File: config.mk
export PLATFORM = asap7
export DESIGN_NAME = fpn_threshold_calc
export DESIGN_NICKNAME = d
export VERILOG_FILES = /design/src/rtl/fpn_threshold_calc_pkg.sv /design/src/rtl/fpn_seq_div.sv /design/src/rtl/fpn_threshold_calc.sv
export SDC_FILE = /design/constraint.sdc
export NUM_CORES = 1
export LEC_CHECK = 0
export ABC_AREA = 1
export BUFFER_PORTS_ARGS = -buffer_cell BUFx2_ASAP7_75t_R
export CAP_MARGIN = 15
export CORE_ASPECT_RATIO = 1.1
export CORE_MARGIN = 0.5
export CORE_UTILIZATION = 55
export CORNER = WC
export DETAILED_ROUTE_END_ITERATION = 8
export PLACE_DENSITY = 0.76
export SETUP_SLACK_MARGIN = 15.0
export SYNTH_ARGS = -nofsm -noshare
export SYNTH_HDL_FRONTEND = slang
export SYNTH_SLANG_ARGS = --single-unit
File: constraint.sdc
# times in ps, capacitances in fF
create_clock -name clk -period 4240 [get_ports clk]
set_clock_uncertainty 10 [all_clocks]
set_input_delay 212 -clock clk [delete_from_list [all_inputs] [get_ports clk]]
set_output_delay 212 -clock clk [all_outputs]
set_load 2 [all_outputs]
File: src/rtl/fpn_threshold_calc_pkg.sv
// Shared definitions for the FPN threshold stage: result-word field slices,
// buffer depth, FSM state encoding and a small saturation helper.
package fpn_threshold_calc_pkg;

  localparam int POS_MSB  = 47;
  localparam int POS_LSB  = 24;
  localparam int MEAN_MSB = 23;
  localparam int MEAN_LSB = 16;
  localparam int MOM_MSB  = 15;
  localparam int MOM_LSB  = 0;

  localparam int FPN_N_ENTRIES = 24;
  localparam int SQRT_ITERS    = 8;

  typedef enum logic [2:0] {
    ST_IDLE  = 3'd0,
    ST_READ  = 3'd1,
    ST_DRAIN = 3'd2,
    ST_DIV_M = 3'd3,
    ST_DIV_S = 3'd4,
    ST_SQRT  = 3'd5,
    ST_DONE  = 3'd6
  } state_e;

  function automatic logic [7:0] sat_u8(input logic [9:0] v);
    return (v > 10'd255) ? 8'hFF : v[7:0];
  endfunction

endpackage

File: src/rtl/fpn_seq_div.sv
// Restoring divider: one load cycle, then W shift/subtract steps; quotient is floor.
// o_done is high during the final step; the quotient is valid from the next cycle.
module fpn_seq_div #(
  parameter int W = 21
) (
  input  logic         clk,
  input  logic         rst_n,
  input  logic         i_en,
  input  logic         i_clr,
  input  logic         i_start,
  input  logic [W-1:0] i_dividend,
  input  logic [W-1:0] i_divisor,
  output logic         o_busy,
  output logic         o_done,
  output logic [W-1:0] o_quotient
);

  localparam int CNT_W = $clog2(W + 1);

  logic [W-1:0]     r_rem;
  logic [W-1:0]     r_quo;
  logic [CNT_W-1:0] r_cnt;
  logic             r_busy;
  logic [W:0]       w_shift;
  logic [W:0]       w_diff;

  assign w_shift = {r_rem, r_quo[W-1]};
  assign w_diff  = w_shift - {1'b0, i_divisor};

  // NOTE: clocked state uses non-blocking assignments so every register samples
  // pre-edge values, independent of statement order.
  always_ff @(posedge clk or negedge rst_n) begin
    if (!rst_n) begin
      r_rem  <= '0;
      r_quo  <= '0;
      r_cnt  <= '0;
      r_busy <= 1'b0;
    end else if (i_en) begin
      if (i_clr) begin
        r_busy <= 1'b0;
      end else if (i_start) begin
        r_rem  <= '0;
        r_quo  <= i_dividend;
        r_cnt  <= CNT_W'(W);
        r_busy <= 1'b1;
      end else if (r_busy) begin
        if (!w_diff[W]) begin
          r_rem <= w_diff[W-1:0];
          r_quo <= {r_quo[W-2:0], 1'b1};
        end else begin
          r_rem <= w_shift[W-1:0];
          r_quo <= {r_quo[W-2:0], 1'b0};
        end
        r_cnt <= r_cnt - CNT_W'(1);
        if (r_cnt == CNT_W'(1)) r_busy <= 1'b0;
      end
    end
  end

  assign o_busy     = r_busy;
  assign o_done     = r_busy && (r_cnt == CNT_W'(1));
  assign o_quotient = r_quo;

endmodule

File: src/rtl/fpn_threshold_calc.sv
// Drains the FPN result buffer once per frame and derives background mean,
// variance and detection threshold. Define FPN_HOTPIX_EN to exclude the max-mean entry.
module fpn_threshold_calc
  import fpn_threshold_calc_pkg::*;
#(
  parameter int N_ENTRIES = FPN_N_ENTRIES,
  parameter int K_SIGMA   = 3,
  parameter int SUM_W     = 21
) (
  input  logic        clk,
  input  logic        rst_n,
  input  logic        enable,
  input  logic        vs_in,
  input  logic        res_valid,
  output logic        res_rd_en,
  input  logic [47:0] res_data,
  output logic        thr_valid,
  output logic [7:0]  bg_mean,
  output logic [15:0] bg_var,
  output logic [7:0]  threshold,
  output logic        thr_sat,
  output logic [23:0] hot_pos
);

  localparam int CNT_W = ($clog2(N_ENTRIES) > 4) ? $clog2(N_ENTRIES) : 4;
`ifdef FPN_HOTPIX_EN
  localparam int DIVISOR = N_ENTRIES - 1;
`else
  localparam int DIVISOR = N_ENTRIES;
`endif

  state_e           r_state, w_next;
  logic [CNT_W-1:0] r_cnt;
  logic             r_vs_d, r_armed, r_rd_d;
  logic [SUM_W-1:0] r_sum_m, r_sum_s, w_sum_m_nxt, w_sum_s_nxt, w_quo;
  logic [7:0]       r_m, r_root, w_mean, w_trial, w_root_nxt;
  logic [15:0]      r_v, w_mom, w_s, w_mm, w_sq, w_v;
  logic [23:0]      w_pos;
  logic [2:0]       w_bit;
  logic [9:0]       w_t;
  logic             w_vs_rise, w_abort, w_load_out;
  logic             w_div_start, w_div_busy, w_div_done;
  logic             r_thr_valid, r_thr_sat;
  logic [7:0]       r_bg_mean, r_threshold;
  logic [15:0]      r_bg_var;

  assign w_pos  = res_data[POS_MSB:POS_LSB];
  assign w_mean = res_data[MEAN_MSB:MEAN_LSB];
  assign w_mom  = res_data[MOM_MSB:MOM_LSB];

  assign w_vs_rise  = vs_in && !r_vs_d;
  assign w_abort    = w_vs_rise && (r_state != ST_IDLE) && (r_state != ST_DONE);
  assign w_load_out = enable && (r_state == ST_SQRT) && (w_next == ST_DONE);

  // One square-root bit per SQRT cycle, MSB first, starting at r_cnt == 1.
  assign w_bit      = 3'(CNT_W'(SQRT_ITERS) - r_cnt);
  assign w_trial    = r_root | (8'd1 << w_bit);
  assign w_sq       = 16'(w_trial) * 16'(w_trial);
  assign w_root_nxt = (w_sq <= r_v) ? w_trial : r_root;
  assign w_s        = w_quo[15:0];
  assign w_mm       = 16'(r_m) * 16'(r_m);
  assign w_v        = (w_s >= w_mm) ? (w_s - w_mm) : '0;
  assign w_t        = 10'(r_m) + 10'(K_SIGMA) * 10'(w_root_nxt);

  always_ff @(posedge clk or negedge rst_n) begin
    if (!rst_n) begin
      r_state <= ST_IDLE;
      r_cnt   <= '0;
    end else if (enable) begin
      r_state <= w_next;
      r_cnt   <= (w_next != r_state) ? '0 : r_cnt + CNT_W'(1);
    end
  end

  // NOTE: combinational blocks assign a default first so no path can infer a latch.
  always_comb begin
    w_next = r_state;
    unique case (r_state)
      ST_IDLE:  if (res_valid && r_armed) w_next = ST_READ;
      ST_READ:  if (r_cnt == CNT_W'(N_ENTRIES - 1)) w_next = ST_DRAIN;
      ST_DRAIN: w_next = ST_DIV_M;
      ST_DIV_M: if (w_div_done) w_next = ST_DIV_S;
      ST_DIV_S: if (w_div_done) w_next = ST_SQRT;
      ST_SQRT:  if (r_cnt == CNT_W'(SQRT_ITERS)) w_next = ST_DONE;
      ST_DONE:  w_next = ST_IDLE;
      default:  w_next = ST_IDLE;
    endcase
    if (w_abort) w_next = ST_IDLE;
  end

  always_comb begin
    res_rd_en   = enable && (r_state == ST_READ);
    w_div_start = ((r_state == ST_DIV_M) || (r_state == ST_DIV_S)) && !w_div_busy;
  end

  fpn_seq_div #(.W(SUM_W)) u_div (
    .clk        (clk),
    .rst_n      (rst_n),
    .i_en       (enable),
    .i_clr      (r_state == ST_IDLE),
    .i_start    (w_div_start),
    .i_dividend ((r_state == ST_DIV_M) ? r_sum_m : r_sum_s),
    .i_divisor  (SUM_W'(DIVISOR)),
    .o_busy     (w_div_busy),
    .o_done     (w_div_done),
    .o_quotient (w_quo)
  );

`ifdef FPN_HOTPIX_EN
  logic        r_hot_any, w_new_max;
  logic [7:0]  r_max_mean, w_max_mean;
  logic [15:0] r_max_mom, w_max_mom;
  logic [23:0] r_max_pos, w_max_pos, r_hot_pos;
  logic        w_unused;

  always_comb begin
    w_new_max   = !r_hot_any || (w_mean > r_max_mean);
    w_max_mean  = w_new_max ? w_mean : r_max_mean;
    w_max_mom   = w_new_max ? w_mom  : r_max_mom;
    w_max_pos   = w_new_max ? w_pos  : r_max_pos;
    w_sum_m_nxt = r_sum_m + SUM_W'(w_mean);
    w_sum_s_nxt = r_sum_s + SUM_W'(w_mom);
    if (r_state == ST_DRAIN) begin
      w_sum_m_nxt = w_sum_m_nxt - SUM_W'(w_max_mean);
      w_sum_s_nxt = w_sum_s_nxt - SUM_W'(w_max_mom);
    end
  end

  always_ff @(posedge clk or negedge rst_n) begin
    if (!rst_n) begin
      r_hot_any  <= 1'b0;
      r_max_mean <= '0;
      r_max_mom  <= '0;
      r_max_pos  <= '0;
      r_hot_pos  <= '0;
    end else if (enable) begin
      if (r_state == ST_IDLE) begin
        r_hot_any <= 1'b0;
      end else if (r_rd_d) begin
        r_hot_any  <= 1'b1;
        r_max_mean <= w_max_mean;
        r_max_mom  <= w_max_mom;
        r_max_pos  <= w_max_pos;
      end
      if (w_load_out) r_hot_pos <= r_max_pos;
    end
  end

  assign hot_pos  = r_hot_pos;
  assign w_unused = ^w_quo[SUM_W-1:16];
`else
  logic w_unused;

  assign w_sum_m_nxt = r_sum_m + SUM_W'(w_mean);
  assign w_sum_s_nxt = r_sum_s + SUM_W'(w_mom);
  assign hot_pos     = '0;
  assign w_unused    = ^{w_pos, w_quo[SUM_W-1:16]};
`endif

  always_ff @(posedge clk or negedge rst_n) begin
    if (!rst_n) begin
      r_vs_d      <= 1'b0;
      r_armed     <= 1'b1;
      r_rd_d      <= 1'b0;
      r_sum_m     <= '0;
      r_sum_s     <= '0;
      r_m         <= '0;
      r_v         <= '0;
      r_root      <= '0;
      r_thr_valid <= 1'b0;
      r_thr_sat   <= 1'b0;
      r_bg_mean   <= '0;
      r_bg_var    <= '0;
      r_threshold <= '0;
    end else if (enable) begin
      r_vs_d <= vs_in;
      r_rd_d <= res_rd_en;
      // A held-high res_valid must be seen low once before the next frame is read.
      if (r_state == ST_DONE)          r_armed <= 1'b0;
      else if (w_abort || !res_valid)  r_armed <= 1'b1;
      if (r_state == ST_IDLE) begin
        r_sum_m <= '0;
        r_sum_s <= '0;
      end else if (r_rd_d) begin
        r_sum_m <= w_sum_m_nxt;
        r_sum_s <= w_sum_s_nxt;
      end
      if (w_div_start && (r_state == ST_DIV_S)) r_m <= w_quo[7:0];
      if (r_state == ST_SQRT) begin
        if (r_cnt == '0) begin
          r_v    <= w_v;
          r_root <= '0;
        end else begin
          r_root <= w_root_nxt;
        end
      end
      r_thr_valid <= w_load_out;
      if (w_load_out) begin
        r_bg_mean   <= r_m;
        r_bg_var    <= r_v;
        r_threshold <= sat_u8(w_t);
        r_thr_sat   <= (w_t > 10'd255);
      end
    end
  end

  assign thr_valid = r_thr_valid;
  assign bg_mean   = r_bg_mean;
  assign bg_var    = r_bg_var;
  assign threshold = r_threshold;
  assign thr_sat   = r_thr_sat;

endmodule

; Yosys cells after proc, flatten, opt, wreduce, memory -nomap -nowiden
; Index checks and enable logic that the tools add are counted.
[op_classes]
n_addsub = 8
n_mul = 3
div_mod_pow = 0
magnitude_cmp = 3
eq_ne = 12
shift = 1
n_mux = 31
bitwise_logic = 2
n_reduce_logical = 28
[op_table]
columns = op, n
row1 = $mux 21, 10
row2 = $mul 8x8->16, 2
row3 = $mux 8, 3
row4 = $sub 22x5->22 const B, 1
row5 = $add 21x16->21, 1
row6 = $add 21x8->21, 1
row7 = $mux 3, 6
row8 = $pmux 3 s6, 1
row9 = $ge 16x16->1, 1
row10 = $le 16x16->1, 1
row11 = $mux 16, 1
row12 = $sub 16x16->16, 1
row13 = $mux 5, 3
row14 = $eq 3x3->1 const B, 4
row15 = $add 8x10->10, 1
row16 = $gt 10x8->1 const B, 1
row17 = $logic_and 1x1->1, 10
row18 = $mul 2x8->10 const A, 1
row19 = $reduce_and 2->1, 5
row20 = $or 8x8->8, 1
row21 = $shl 1x3->8 const A, 1
row22 = $mux 1, 7
row23 = $eq 3x2->1 const B, 2
row24 = $reduce_and 3->1, 2
row25 = other kinds (16), 21
[word_totals]
reg_bits = 167
latch_bits = 0
mem_bits_rw = 0
rom_bits = 0
input_bits = 53
output_inout_bits = 59
wordCells = 107
mem_count = 0

; Longest topological paths before layout
; Gate-level depths: netlist of the first run.
[logic_depth]
word_depth = 10
mapped_depth = 44
depth_no_buf = 40

; Modules after synthesis
; Synthesis of the first run repeated with hierarchy kept, for this count alone.
[hier_totals]
hier_cells = 1914
hier_area_um2 = 230.933
[modules_own_cells]
columns = mod, instances, cells_per_inst, area_per_inst_um2, seq_area_each_um2
row1 = fpn_threshold_calc, 1, 1402, 167.291, 45.111
row2 = fpn_seq_div, 1, 512, 63.642, 18.196

; Worst setup path after synthesis of the first run
; No wires, ideal clock.
[synth_timing]
path_type = register to register
start = register r_cnt[0]
end = register r_threshold[2], in the netlist threshold[2]
setup_ps = 15.0
arrival_ps = 1798.9
t_required_ps = 4215.0
setup_slack_ps = 2416.0
path_stages_with_launch = 43
path_buffers = 4
synth_period_minus_slack_ps = 1824.0
path_cell_list = DFFASRHQNx1 > BUFx6f > AND2x2 > NAND2x1 > AND2x2 > BUFx2 > NOR2x1 > XOR2x2 > AO32x1 > BUFx2 > FAx1 > INVx1 > FAx1 > INVx1 > FAx1 > FAx1 > OR2x2 > OA211x2 > [7 not listed] > AOI21x1 > NOR2x1 > INVx1 > AO21x1 > BUFx2 > INVx1 > FAx1 > INVx1 > NOR2x1 > FAx1 > INVx1 > AO221x1 > AO221x1 > AO21x1 > INVx1 > OAI21x1 > NOR2x2 > AOI21x1
[synth_via]
elab_chain_cells = 10
word_cells_on_any_way = 19
cone_classes = add/sub (2) / mul (2) / order compare (2) / eq/ne (3) / shift (1) / mux (6) / bitwise (1) / reduce/logical (2)
[synth_lines]
columns = item, line_no
row1 = from (decl), fpn_threshold_calc.sv:33  ; logic [CNT_W-1:0] r_cnt;
row2 = from (signal assigned), fpn_threshold_calc.sv:71  ; r_cnt <= (w_next != r_state) ? '0 : r_cnt + CNT_W'(1);
row3 = $sub 1x3->3, fpn_threshold_calc.sv:56  ; assign w_bit = 3'(CNT_W'(SQRT_ITERS) - r_cnt);
row4 = $shl 1x3->8, fpn_threshold_calc.sv:57  ; assign w_trial = r_root | (8'd1 << w_bit);
row5 = $or 8x8->8, fpn_threshold_calc.sv:57
row6 = $mul 8x8->16, fpn_threshold_calc.sv:58  ; assign w_sq = 16'(w_trial) * 16'(w_trial);
row7 = $le 16x16->1, fpn_threshold_calc.sv:59  ; assign w_root_nxt = (w_sq <= r_v) ? w_trial : r_root;
row8 = $mux 8, fpn_threshold_calc.sv:59
row9 = $mul 2x8->10, fpn_threshold_calc.sv:63  ; assign w_t = 10'(r_m) + 10'(K_SIGMA) * 10'(w_root_nxt);
row10 = $add 8x10->10, fpn_threshold_calc.sv:63
row11 = $gt 10x8->1, fpn_threshold_calc_pkg.sv:26  ; return (v > 10'd255) ? 8'hFF : v[7:0];
row12 = $mux 8, fpn_threshold_calc_pkg.sv:26
row13 = to (signal assigned), fpn_threshold_calc.sv:201  ; r_threshold <= sat_u8(w_t);
row14 = to (decl), fpn_threshold_calc.sv:44  ; logic [7:0] r_bg_mean, r_threshold;
; Several ways; a longest one is shown, not always the timed one.
; A chain may end at the register's enable or synchronous reset.

; Final worst setup path of the first run
[layout_timing]
start = register r_cnt[2]
end = register r_threshold[2], in the netlist threshold[2]
; The elaborated chain is that of the path after synthesis.

==> metrics.md, run 1 <==
| Metric | Value |
|---|---|
| First-pass GRT wire length | `5.88 mm` |
| Fillers | `1915` |
| DRC | `0` |
| Crit-path slowest cell | `FAx1` |
| Synth top area share | `31.5%` |
| Syn avg cell area | `0.124 um^2` |
| Crit path DAT | `2127 ps` |
| Min cycle time layout | `2021 ps` |
| Core area | `363 um^2` |
| Status | `complete, no violations` |
| Yosys cell types | `45` |
| IO Port Bufs | `63` |
| HP Class | `register to register` |
| # resized after CTS | `0` |
| Share of cells above drive strength 1 | `22.6%` |
| Via Count | `13757` |
| Post-synthesis async set-or-reset flop share | `100%` |
| Synthesized area | `201 um^2` |
| Routed vias/inst | `7.07` |
| Critical path class | `register to register` |
| Clock sink total | `167` |
| Post-CTS Setup Inserts | `0` |
| Number of H-tree levels | `4` |
| Post-Syn Instances | `1622` |
| CP Capture Type | `register` |
| M4 routed WL | `284 um` |
| Total Wirelength | `3.60 mm` |
| Synth cell count leaders | `INVx1 (285), DFFASRHQNx1 (167), AO21x1 (148), NOR2x1 (144), NAND2x1 (118)` |
| Synth Register Bits | `167` |
| # diodes | `0` |
| CTS clk-pin slew, worst paths | `25 ps` |
| Nets | `1884` |
| Hpwl dp | `2.85 mm` |
| Final worst path period share | `47.7%` |
| WL M3 | `1.98 mm` |
| FF-to-FF Start | `r_cnt[2]$_DFFE_PN0P_` |
| Routed wire per std cell | `1.85 um` |
| Post-route ant nets | `0` |
| Setup crit start | `r_cnt[2]$_DFFE_PN0P_` |
| Largest net degree at the start of global routing | `85` |
| R2r endpoint | `threshold[2]$_DFFE_PN0P_` |
| R2r setup slk | `2219 ps` |
| # setup viols final | `0` |
| Worst slew pin tran | `255 ps` |
| Total grt overflow | `0` |
| Hold Startpoint | `r_sum_m[2]$_DFFE_PN0P_` |
| I/O Pins | `112` |
| Die area | `404 um^2` |
| F_max | `495 MHz` |
| WHS Path Cells | `1` |
| Largest area contributor in the netlist | `DFFASRHQNx1` |
| Wl on M2 | `1.29 mm` |
| Register area share after synthesis | `31.5%` |
| Clock Root Buffer | `BUFx4` |
| Worst path required time | `4346 ps` |
| Setup TNS | `0 ps` |
| Vias in the first global route | `12464` |
| Rel. slew slack | `20.2%` |
| Hold path endpoint | `r_sum_m[2]$_DFFE_PN0P_` |
| DRT iter0 DRCs | `309` |
| Area grow syn2layout | `7.25%` |
| Highest metal used | `M5` |
| Initial DRT Pass Iterations | `4` |
| Die Y | `21.0 um` |
| CTS Buf Count | `17` |
| Yosys warning total | `1` |
| RSZ-0062 raised after global routing | `false` |
| Slew Viols, Final | `0` |
| Worst-Skew Late Latency | `129 ps` |
| Worst Path Max Fanout | `14` |
| Most used DFF post-synth | `DFFASRHQNx1` |
| CP most frequent cell | `INVx1` |
| Final hold vios | `0` |
| Worst Reg2Reg Path Length in Cells | `37` |
| RePlAce Congestion | `0.584` |
| Die Width | `19.2 um` |
| Starting density of the core | `55.4%` |
| Count leader, synth | `INVx1` |
| Hold-fix buffers, CTS | `0` |
| CTS Buffer Depth | `2` |
| Startpoint type of the worst setup path | `register` |
| Largest cells by area after synthesis | `DFFASRHQNx1 (32%), AO21x1 (6.4%), NOR2x1 (6.3%), INVx1 (6.2%), XOR2x2 (5.4%)` |
| Number of max-cap violations | `0` |
| CTS tree | `done` |
| Row cnt | `74` |
| Largest stage delay on the critical path | `163 ps` |
| GR Util All Layers | `11.1%` |
==> kinds of logic after synthesis <==
kind of cell	share of synthesized area, %
AO/OA/AOI/OAI	23.6
XOR/XNOR	7.28
adder cells (fa/ha/maj)	5.75
buffers and inverters	10.8
flip-flops	31.5
other	0.0436
AND/OR/NAND/NOR	21.1
==> worst max-delay path, delay by kind of cell (launching register included) <==
family	cells	cell delay, ps
fa+ha+maj	6	614
flops	1	153
xor+xnor	2	100
buf+inv	9	300
simple gates	6	270
compound gates	14	553
==> worst max path at each step <==
stage	end	slack [ps]	depth (start not counted)
after floorplan	threshold[2]$_DFFE_PN0P_	2416	42
after global placement	threshold[2]$_DFFE_PN0P_	2245	38
after detailed placement	threshold[2]$_DFFE_PN0P_	2222	37
after CTS	threshold[2]$_DFFE_PN0P_	2216	37
after global routing	threshold[2]$_DFFE_PN0P_	2130	37
final	threshold[2]$_DFFE_PN0P_	2219	37
==> cell type report <==
type,count,area (um^2),area share [%]
Tap cell,148,4.32,2.00
Inverter,293,13.0,6.03
Multi-Input combinational cell,1045,116,53.8
Clock buffer,24,4.34,2.02
Clock inverter,8,0.948,0.440
Sequential cell,167,63.3,29.4
Tie cell,191,8.35,3.88
Timing Repair Buffer,71,5.31,2.46
==> metal layers <==
metal  GRT usage, %  vias up
M1                -     5248
M2             25.2     7709
M3             25.1      733
M4             1.71       67
M5             1.83        0
M6                0        0
M7                0        -
==> cell usage in the layout (no fill, tap or decap), types with 5 or more instances in the layout <==
master / instances
OR2x2: 14
OAI21x1: 48
NAND2x2: 5
AND2x2: 73
AO221x1: 6
AOI22x1: 6
OAI22x1: 44
TIEHIx1: 167
FAx1: 45
AND3x1: 53
AO22x1: 19
XOR2x2: 67
NOR2x1: 144
NAND2x1: 118
OA211x2: 34
AO21x1: 148
DFFASRHQNx1: 167
NAND3x1: 9
AOI21x1: 44
BUFx10: 18
MAJx2: 18
INVx2: 7
AO32x1: 29
OA21x2: 48
NOR2x2: 5
XNOR2x2: 22
OR3x1: 20
TIELOx1: 24
BUFx2: 71
INVx1: 284
==> flip-flops by register name, indices dropped and copies added (netlist names) <==
register          flops
threshold             8
thr_sat               1
r_armed               1
r_vs_d                1
u_div.r_cnt           5
r_root                8
u_div.r_rem          21
r_sum_s              21
r_rd_d                1
u_div.o_quotient     21
r_v                  16
bg_var               16
r_state               3
u_div.o_busy          1
r_m                   8
r_cnt                 5
r_sum_m              21
thr_valid             1
bg_mean               8
==> metrics by stage <==
stage / setup slack (ps) / hold slack, ps / cell area, um^2 / instances / utilization, %
5_1_grt: 2130 / 74.2 / 215 / 1947 / 59.4
3_5_place_dp: 2222 / 72.0 / 210 / 1915 / 57.9
3_3_place_gp: 2245 / 69.7 / 210 / 1915 / 57.9
4_1_cts: 2216 / 71.9 / 215 / 1947 / 59.4
2_1_floorplan: 2416 / 67.7 / 209 / 1811 / -
6_report: 2219 / 71.7 / 215 / 1947 / 59.4
Power of run 1 is left out: the tool's default activity adds up to more than one toggle a clock period on the data nets, which glitch-free logic cannot reach.
==> inputs of run 2 (changes only) <==
==> constraint.sdc (replaced) <==
# times in ps, capacitances in fF
create_clock -name clk -period 1965 [get_ports clk]
set_clock_uncertainty 10 [all_clocks]
set_input_delay 98.25 -clock clk [delete_from_list [all_inputs] [get_ports clk]]
set_output_delay 98.25 -clock clk [all_outputs]
set_load 2 [all_outputs]
==> metrics.md, run 2 (synthesis results as in run 1) <==
| Metric | Value |
|---|---|
| Status | `complete, no violations` |
| Clock sink total | `167 (unchanged)` |
| Critical path class | `register to register` |
| RePlAce Congestion | `0.576 (-1.4%)` |
| F_max | `542 MHz (+9.5%)` |
| CTS clk-pin slew, worst paths | `24 ps (about the same)` |
| Finished Core Util | `59.8% (+0.41 points)` |
| Number of max-cap violations | `0 (unchanged)` |
| I/O Pins | `112 (unchanged)` |
| Die Y | `21.0 um (unchanged)` |
| Share of cells above drive strength 1 | `23.3% (+0.70 points)` |
| Crit-path slowest cell | `DFFASRHQNx1` |
| Final worst path period share | `93.9% (+46 points)` |
| CTS Buffer Depth | `2 (unchanged)` |
| CTS Buf Count | `17 (unchanged)` |
| CP Capture Type | `register` |
| First-pass GRT wire length | `5.93 mm (+0.92%)` |
| DRT iter0 DRCs | `321 (+3.9%)` |
| Worst slew pin tran | `243 ps (-12.5 ps)` |
| Worst path required time | `2072 ps (-2274 ps)` |
| # setup viols final | `0 (unchanged)` |
| Post-route ant nets | `0 (unchanged)` |
| Final hold vios | `0 (unchanged)` |
| Crit path DAT | `1953 ps (-174 ps)` |
| CTS tree | `done` |
| Dpl ws | `40.4 ps (-2182 ps)` |
| Area grow syn2layout | `7.98%` |
| Routed vias/inst | `7.05 (-0.26%)` |
| Slew Viols, Final | `0 (unchanged)` |
| Total grt overflow | `0 (unchanged)` |
| Hpwl dp | `2.89 mm (+1.5%)` |
| CP most frequent cell | `INVx1` |
| Largest stage delay on the critical path | `120 ps (-43 ps)` |
| # diodes | `0 (unchanged)` |
| Number of H-tree levels | `4 (unchanged)` |
| Worst-Skew Late Latency | `129 ps (about the same)` |
| Commonest non-fill, non-tap cell in the layout | `INVx1` |
| Total Wirelength | `3.67 mm (+1.8%)` |
| Min cycle time layout | `1846 ps (-175 ps)` |
| Fin area | `217 um^2 (+0.68%)` |
| DRC | `0 (unchanged)` |
| Die Width | `19.2 um (unchanged)` |
| Via Count | `13827 (+0.51%)` |
| Setup TNS | `0 ps (unchanged)` |
| Clock Root Buffer | `BUFx4` |
| Rel. slew slack | `24.1% (+3.9 points)` |
| Die area | `404 um^2 (unchanged)` |
| RSZ-0062 raised after global routing | `false` |
| Core area | `363 um^2 (unchanged)` |
| Routed wire per std cell | `1.87 um (+1.1%)` |
| Startpoint type of the worst setup path | `register` |
| Initial DRT Pass Iterations | `4 (unchanged)` |
| Vias in the first global route | `12659 (+1.6%)` |
| Row cnt | `74 (unchanged)` |
| GR Util All Layers | `11.3% (+0.12 points)` |
| IO Port Bufs | `63 (unchanged)` |
| Nets | `1899 (+0.80%)` |
| Starting density of the core | `55.4% (unchanged)` |
| Post-DP Area | `211 um^2 (+0.33%)` |
| Largest net degree at the start of global routing | `87 (+2.4%)` |
| HP Class | `primary input to register` |
| Worst Path Max Fanout | `9 (-5)` |
| Final worst slack | `119 ps (-2100 ps)` |
| Most frequent cells in the layout | `INVx1 (284), DFFASRHQNx1 (167), TIEHIx1 (167)` |
-- run 2: cell types whose count changed in the layout (fill, tap and decap cells not counted), sizes merged --
cell / previous run / this run
BUF: 95 / 111
INV: 300 / 299
-- run 2: final timing paths --
| path | startpoint | endpoint | slack, ps | cells past startpoint |
|---|---|---|---|---|
| setup / recovery | r_cnt[1]$_DFFE_PN0P_ | threshold[1]$_DFFE_PN0P_ | 119 | 40 |
| hold / removal | res_valid | r_armed$_DFFE_PN1P_ | 9 | 3 |
| setup reg to reg | r_cnt[1]$_DFFE_PN0P_ | threshold[1]$_DFFE_PN0P_ | 119 | 40 |
| hold reg to reg | u_div.r_cnt[3]$_DFFE_PN0P_ | u_div.r_cnt[3]$_DFFE_PN0P_ | 71 | 1 |
| max in group asynchronous | rst_n | r_armed$_DFFE_PN1P_ | 1652 | 4 |
| min in group asynchronous | rst_n | bg_mean[4]$_DFFE_PN0P_ | 20 | 3 |
-- run 2: layout make-up --
class | instances | area, um^2
fill | 1965 | 146
multi-input combinational | 1045 | 116
inverter | 293 | 13.0
sequential | 167 | 63.3
tie | 191 | 8.35
timing repair buffer | 86 | 6.46
tap | 148 | 4.32
clock inverter | 7 | 0.860
clock buffer | 25 | 4.68
-- run 2: per-stage QoR --
stage          cells  hold slack, ps
6_report        1962            8.55
5_1_grt         1962            1.18
3_5_place_dp    1924            71.1
3_3_place_gp    1924            70.0
4_1_cts         1958            1.91
2_1_floorplan   1811            45.4
-- run 2: worst max-delay path: cells and delay by family (launching register included) --
kind / cells / cell delay, ps
AO/OA/AOI/OAI: 15 / 541
XOR/XNOR: 1 / 47
AND/OR/NAND/NOR: 7 / 272
flip-flops: 1 / 120
buffers and inverters: 11 / 364
adder cells (fa/ha/maj): 6 / 475
-- run 2: metal layers --
metal	wire [um]	GRT usage, %	part of all wire (%)
M6	0	0	0
M4	262	1.79	7.1
M7	0	0	0
M5	61	1.92	1.7
M3	2030	25.5	55
M2	1310	25.3	36
-- run 2: repair_timing --
item | in CTS | in global routing
setup buffers | 0 | 3
setup endpoints to repair | 0 | 9
hold endpoints to repair | 82 | 11
hold buffers | 2 | 1
gates resized for setup | 0 | 2
Power of run 2 is left out for the same reason.
==> inputs of run 3 (changes only) <==
--- a/config.mk
+++ b/config.mk
@@ -14,6 +14,7 @@
 export CORNER = WC
 export DETAILED_ROUTE_END_ITERATION = 8
 export PLACE_DENSITY = 0.76
+export REMOVE_ABC_BUFFERS = 1
 export SETUP_SLACK_MARGIN = 15.0
 export SYNTH_ARGS = -nofsm -noshare
 export SYNTH_HDL_FRONTEND = slang
==> constraint.sdc (replaced) <==
# times in ps, capacitances in fF
create_clock -name clk -period 1965 [get_ports clk]
set_clock_uncertainty 10 [all_clocks]
set_input_delay 196.5 -clock clk [delete_from_list [all_inputs] [get_ports clk]]
set_output_delay 196.5 -clock clk [all_outputs]
set_load 2 [all_outputs]
==> metrics.md, run 3 (synthesis results as in run 1) <==
| Metric | Value |
|---|---|
| RSZ-0062 raised after global routing | `false` |
| Fillers | `1922 (-2.2%)` |
| Critical path class | `register to register` |
| Post-route ant nets | `0 (unchanged)` |
| Total grt overflow | `0 (unchanged)` |
| Worst Path Max Fanout | `9 (unchanged)` |
| Initial DRT Pass Iterations | `4 (unchanged)` |
| CP most frequent cell | `INVx1` |
| Routed wire per std cell | `1.87 um (+0.20%)` |
| Core area | `363 um^2 (unchanged)` |
| Hpwl dp | `2.89 mm (+0.13%)` |
| Setup TNS | `0 ps (unchanged)` |
| GR Util All Layers | `11.5% (+0.26 points)` |
| Number of max-cap violations | `0 (unchanged)` |
| Rel. slew slack | `24.0% (-0.095 points)` |
| I/O Pins | `112 (unchanged)` |
| Die area | `404 um^2 (unchanged)` |
| Number of H-tree levels | `4 (unchanged)` |
| Vias in the first global route | `12883 (+1.8%)` |
| Startpoint type of the worst setup path | `register` |
| Crit path DAT | `1961 ps (+8 ps)` |
| Crit-path slowest cell | `DFFASRHQNx1` |
| First-pass GRT wire length | `6.07 mm (+2.3%)` |
| Worst slew pin tran | `243 ps (+0.305 ps)` |
| Grt M3 use | `26.2% (+0.74 points)` |
| Final worst path period share | `94.4% (+0.43 points)` |
| Largest net degree at the start of global routing | `81 (-6.9%)` |
| # setup viols final | `0 (unchanged)` |
| FF-to-FF Start | `r_cnt[1]$_DFFE_PN0P_` |
| Hold-fix buffers, CTS | `0 (-2)` |
| Min cycle time layout | `1854 ps (+8.47 ps)` |
| R2r setup slk | `111 ps (-8 ps)` |
| Total Wirelength | `3.69 mm (+0.65%)` |
| CTS Buffer Depth | `2 (unchanged)` |
| RePlAce Congestion | `0.573 (-0.50%)` |
| R2r endpoint | `threshold[3]$_DFFE_PN0P_` |
| CTS clk-pin slew, worst paths | `25 ps (about the same)` |
| Worst Reg2Reg Path Length in Cells | `41 (+2.5%)` |
| Routed vias/inst | `7.02 (-0.45%)` |
| IO Port Bufs | `63 (unchanged)` |
| CTS tree | `done` |
| Post-CTS Setup Inserts | `0 (unchanged)` |
| # resized after CTS | `0 (unchanged)` |
| Starting density of the core | `55.4% (unchanged)` |
| Worst path required time | `2072 ps (about the same)` |
| Final hold vios | `0 (unchanged)` |
| DRT iter0 DRCs | `313 (-2.5%)` |
| Area grow syn2layout | `7.98% (unchanged)` |
| Die Width | `19.2 um (unchanged)` |
| Largest stage delay on the critical path | `123 ps (+2 ps)` |
| DRC | `0 (unchanged)` |
| HP Class | `primary input to async pin` |
| Slew Viols, Final | `0 (unchanged)` |
| CP Capture Type | `register` |
| Most frequent cells in the layout | `INVx1 (284), DFFASRHQNx1 (167), TIEHIx1 (167)` |
| Via Count | `13828 (+0.0072%)` |
| Most used routing layer | `M3` |
| Status | `complete, no violations` |
| CTS Buf Count | `17 (unchanged)` |
| GR Layer Usage M4 | `2.25% (+0.46 points)` |
| Share of cells above drive strength 1 | `23.6% (+0.32 points)` |
| Row cnt | `74 (unchanged)` |
| Worst-Skew Late Latency | `130 ps (+2 ps)` |
| Nets | `1908 (+0.47%)` |
| Clock sink total | `167 (unchanged)` |
| Die Y | `21.0 um (unchanged)` |
| GR Util M2 | `25.3% (+0.061 points)` |
| # diodes | `0 (unchanged)` |
| Commonest non-fill, non-tap cell in the layout | `INVx1` |
| F_max | `539 MHz (-0.46%)` |
| Clock Root Buffer | `BUFx4` |
-- run 3: changes by cell type in the layout (fill, tap and decap cells not counted), sizes merged --
cell and delta:
CKINVDC -1, BUF +4, INV +6
-- run 3: worst max-delay path by stage --
stage	startpoint	to	slack, ps	cells past startpoint
floorplan	r_cnt[1]$_DFFE_PN0P_	threshold[2]$_DFFE_PN0P_	147	38
global placement	r_cnt[0]$_DFFE_PN0P_	threshold[2]$_DFFE_PN0P_	51	38
detailed placement	r_cnt[0]$_DFFE_PN0P_	threshold[3]$_DFFE_PN0P_	32	38
CTS	r_cnt[1]$_DFFE_PN0P_	threshold[3]$_DFFE_PN0P_	25	37
global route	r_cnt[1]$_DFFE_PN0P_	threshold[0]$_DFFE_PN0P_	11	41
finish	r_cnt[1]$_DFFE_PN0P_	threshold[3]$_DFFE_PN0P_	111	41
-- run 3: critical path: cells and delay by family (launching register included) --
family                   cells  cell delay (ps)
flip-flops                   1              123
AND/OR/NAND/NOR              7              255
AO/OA/AOI/OAI               15              553
XOR/XNOR                     1               47
adder cells (fa/ha/maj)      6              457
buffers and inverters       12              390
-- run 3: layout make-up --
cell class,count,area (um^2),share of cell area [%]
multi-input combinational,1045,116,53.4
tap,148,4.32,1.99
inverter,293,13.0,5.99
sequential,167,63.3,29.2
timing repair buffer,95,7.19,3.32
clock buffer,20,3.72,1.71
clock inverter,12,1.17,0.538
tie,191,8.35,3.85
-- run 3: stage by stage --
stage | std cells | util, % | hold WS (ps) | setup WS, ps | area, um^2
2_1_floorplan | 1696 | - | 67.8 | 147 | 200
3_3_place_gp | 1927 | 58.2 | 70.3 | 50.6 | 211
3_5_place_dp | 1927 | 58.2 | 70.9 | 31.9 | 211
4_1_cts | 1959 | 59.5 | 70.7 | 24.8 | 216
5_1_grt | 1971 | 59.8 | 61.5 | 11.4 | 217
6_report | 1971 | 59.8 | 67.1 | 111 | 217
-- run 3: per-layer routing --
metal | up-vias | routed length [um]
M1 | 5297 | -
M2 | 7714 | 1280
M3 | 751 | 2050
M4 | 66 | 296
M5 | 0 | 55
M6 | 0 | 0
M7 | - | 0
Power of run 3 is left out for the same reason.
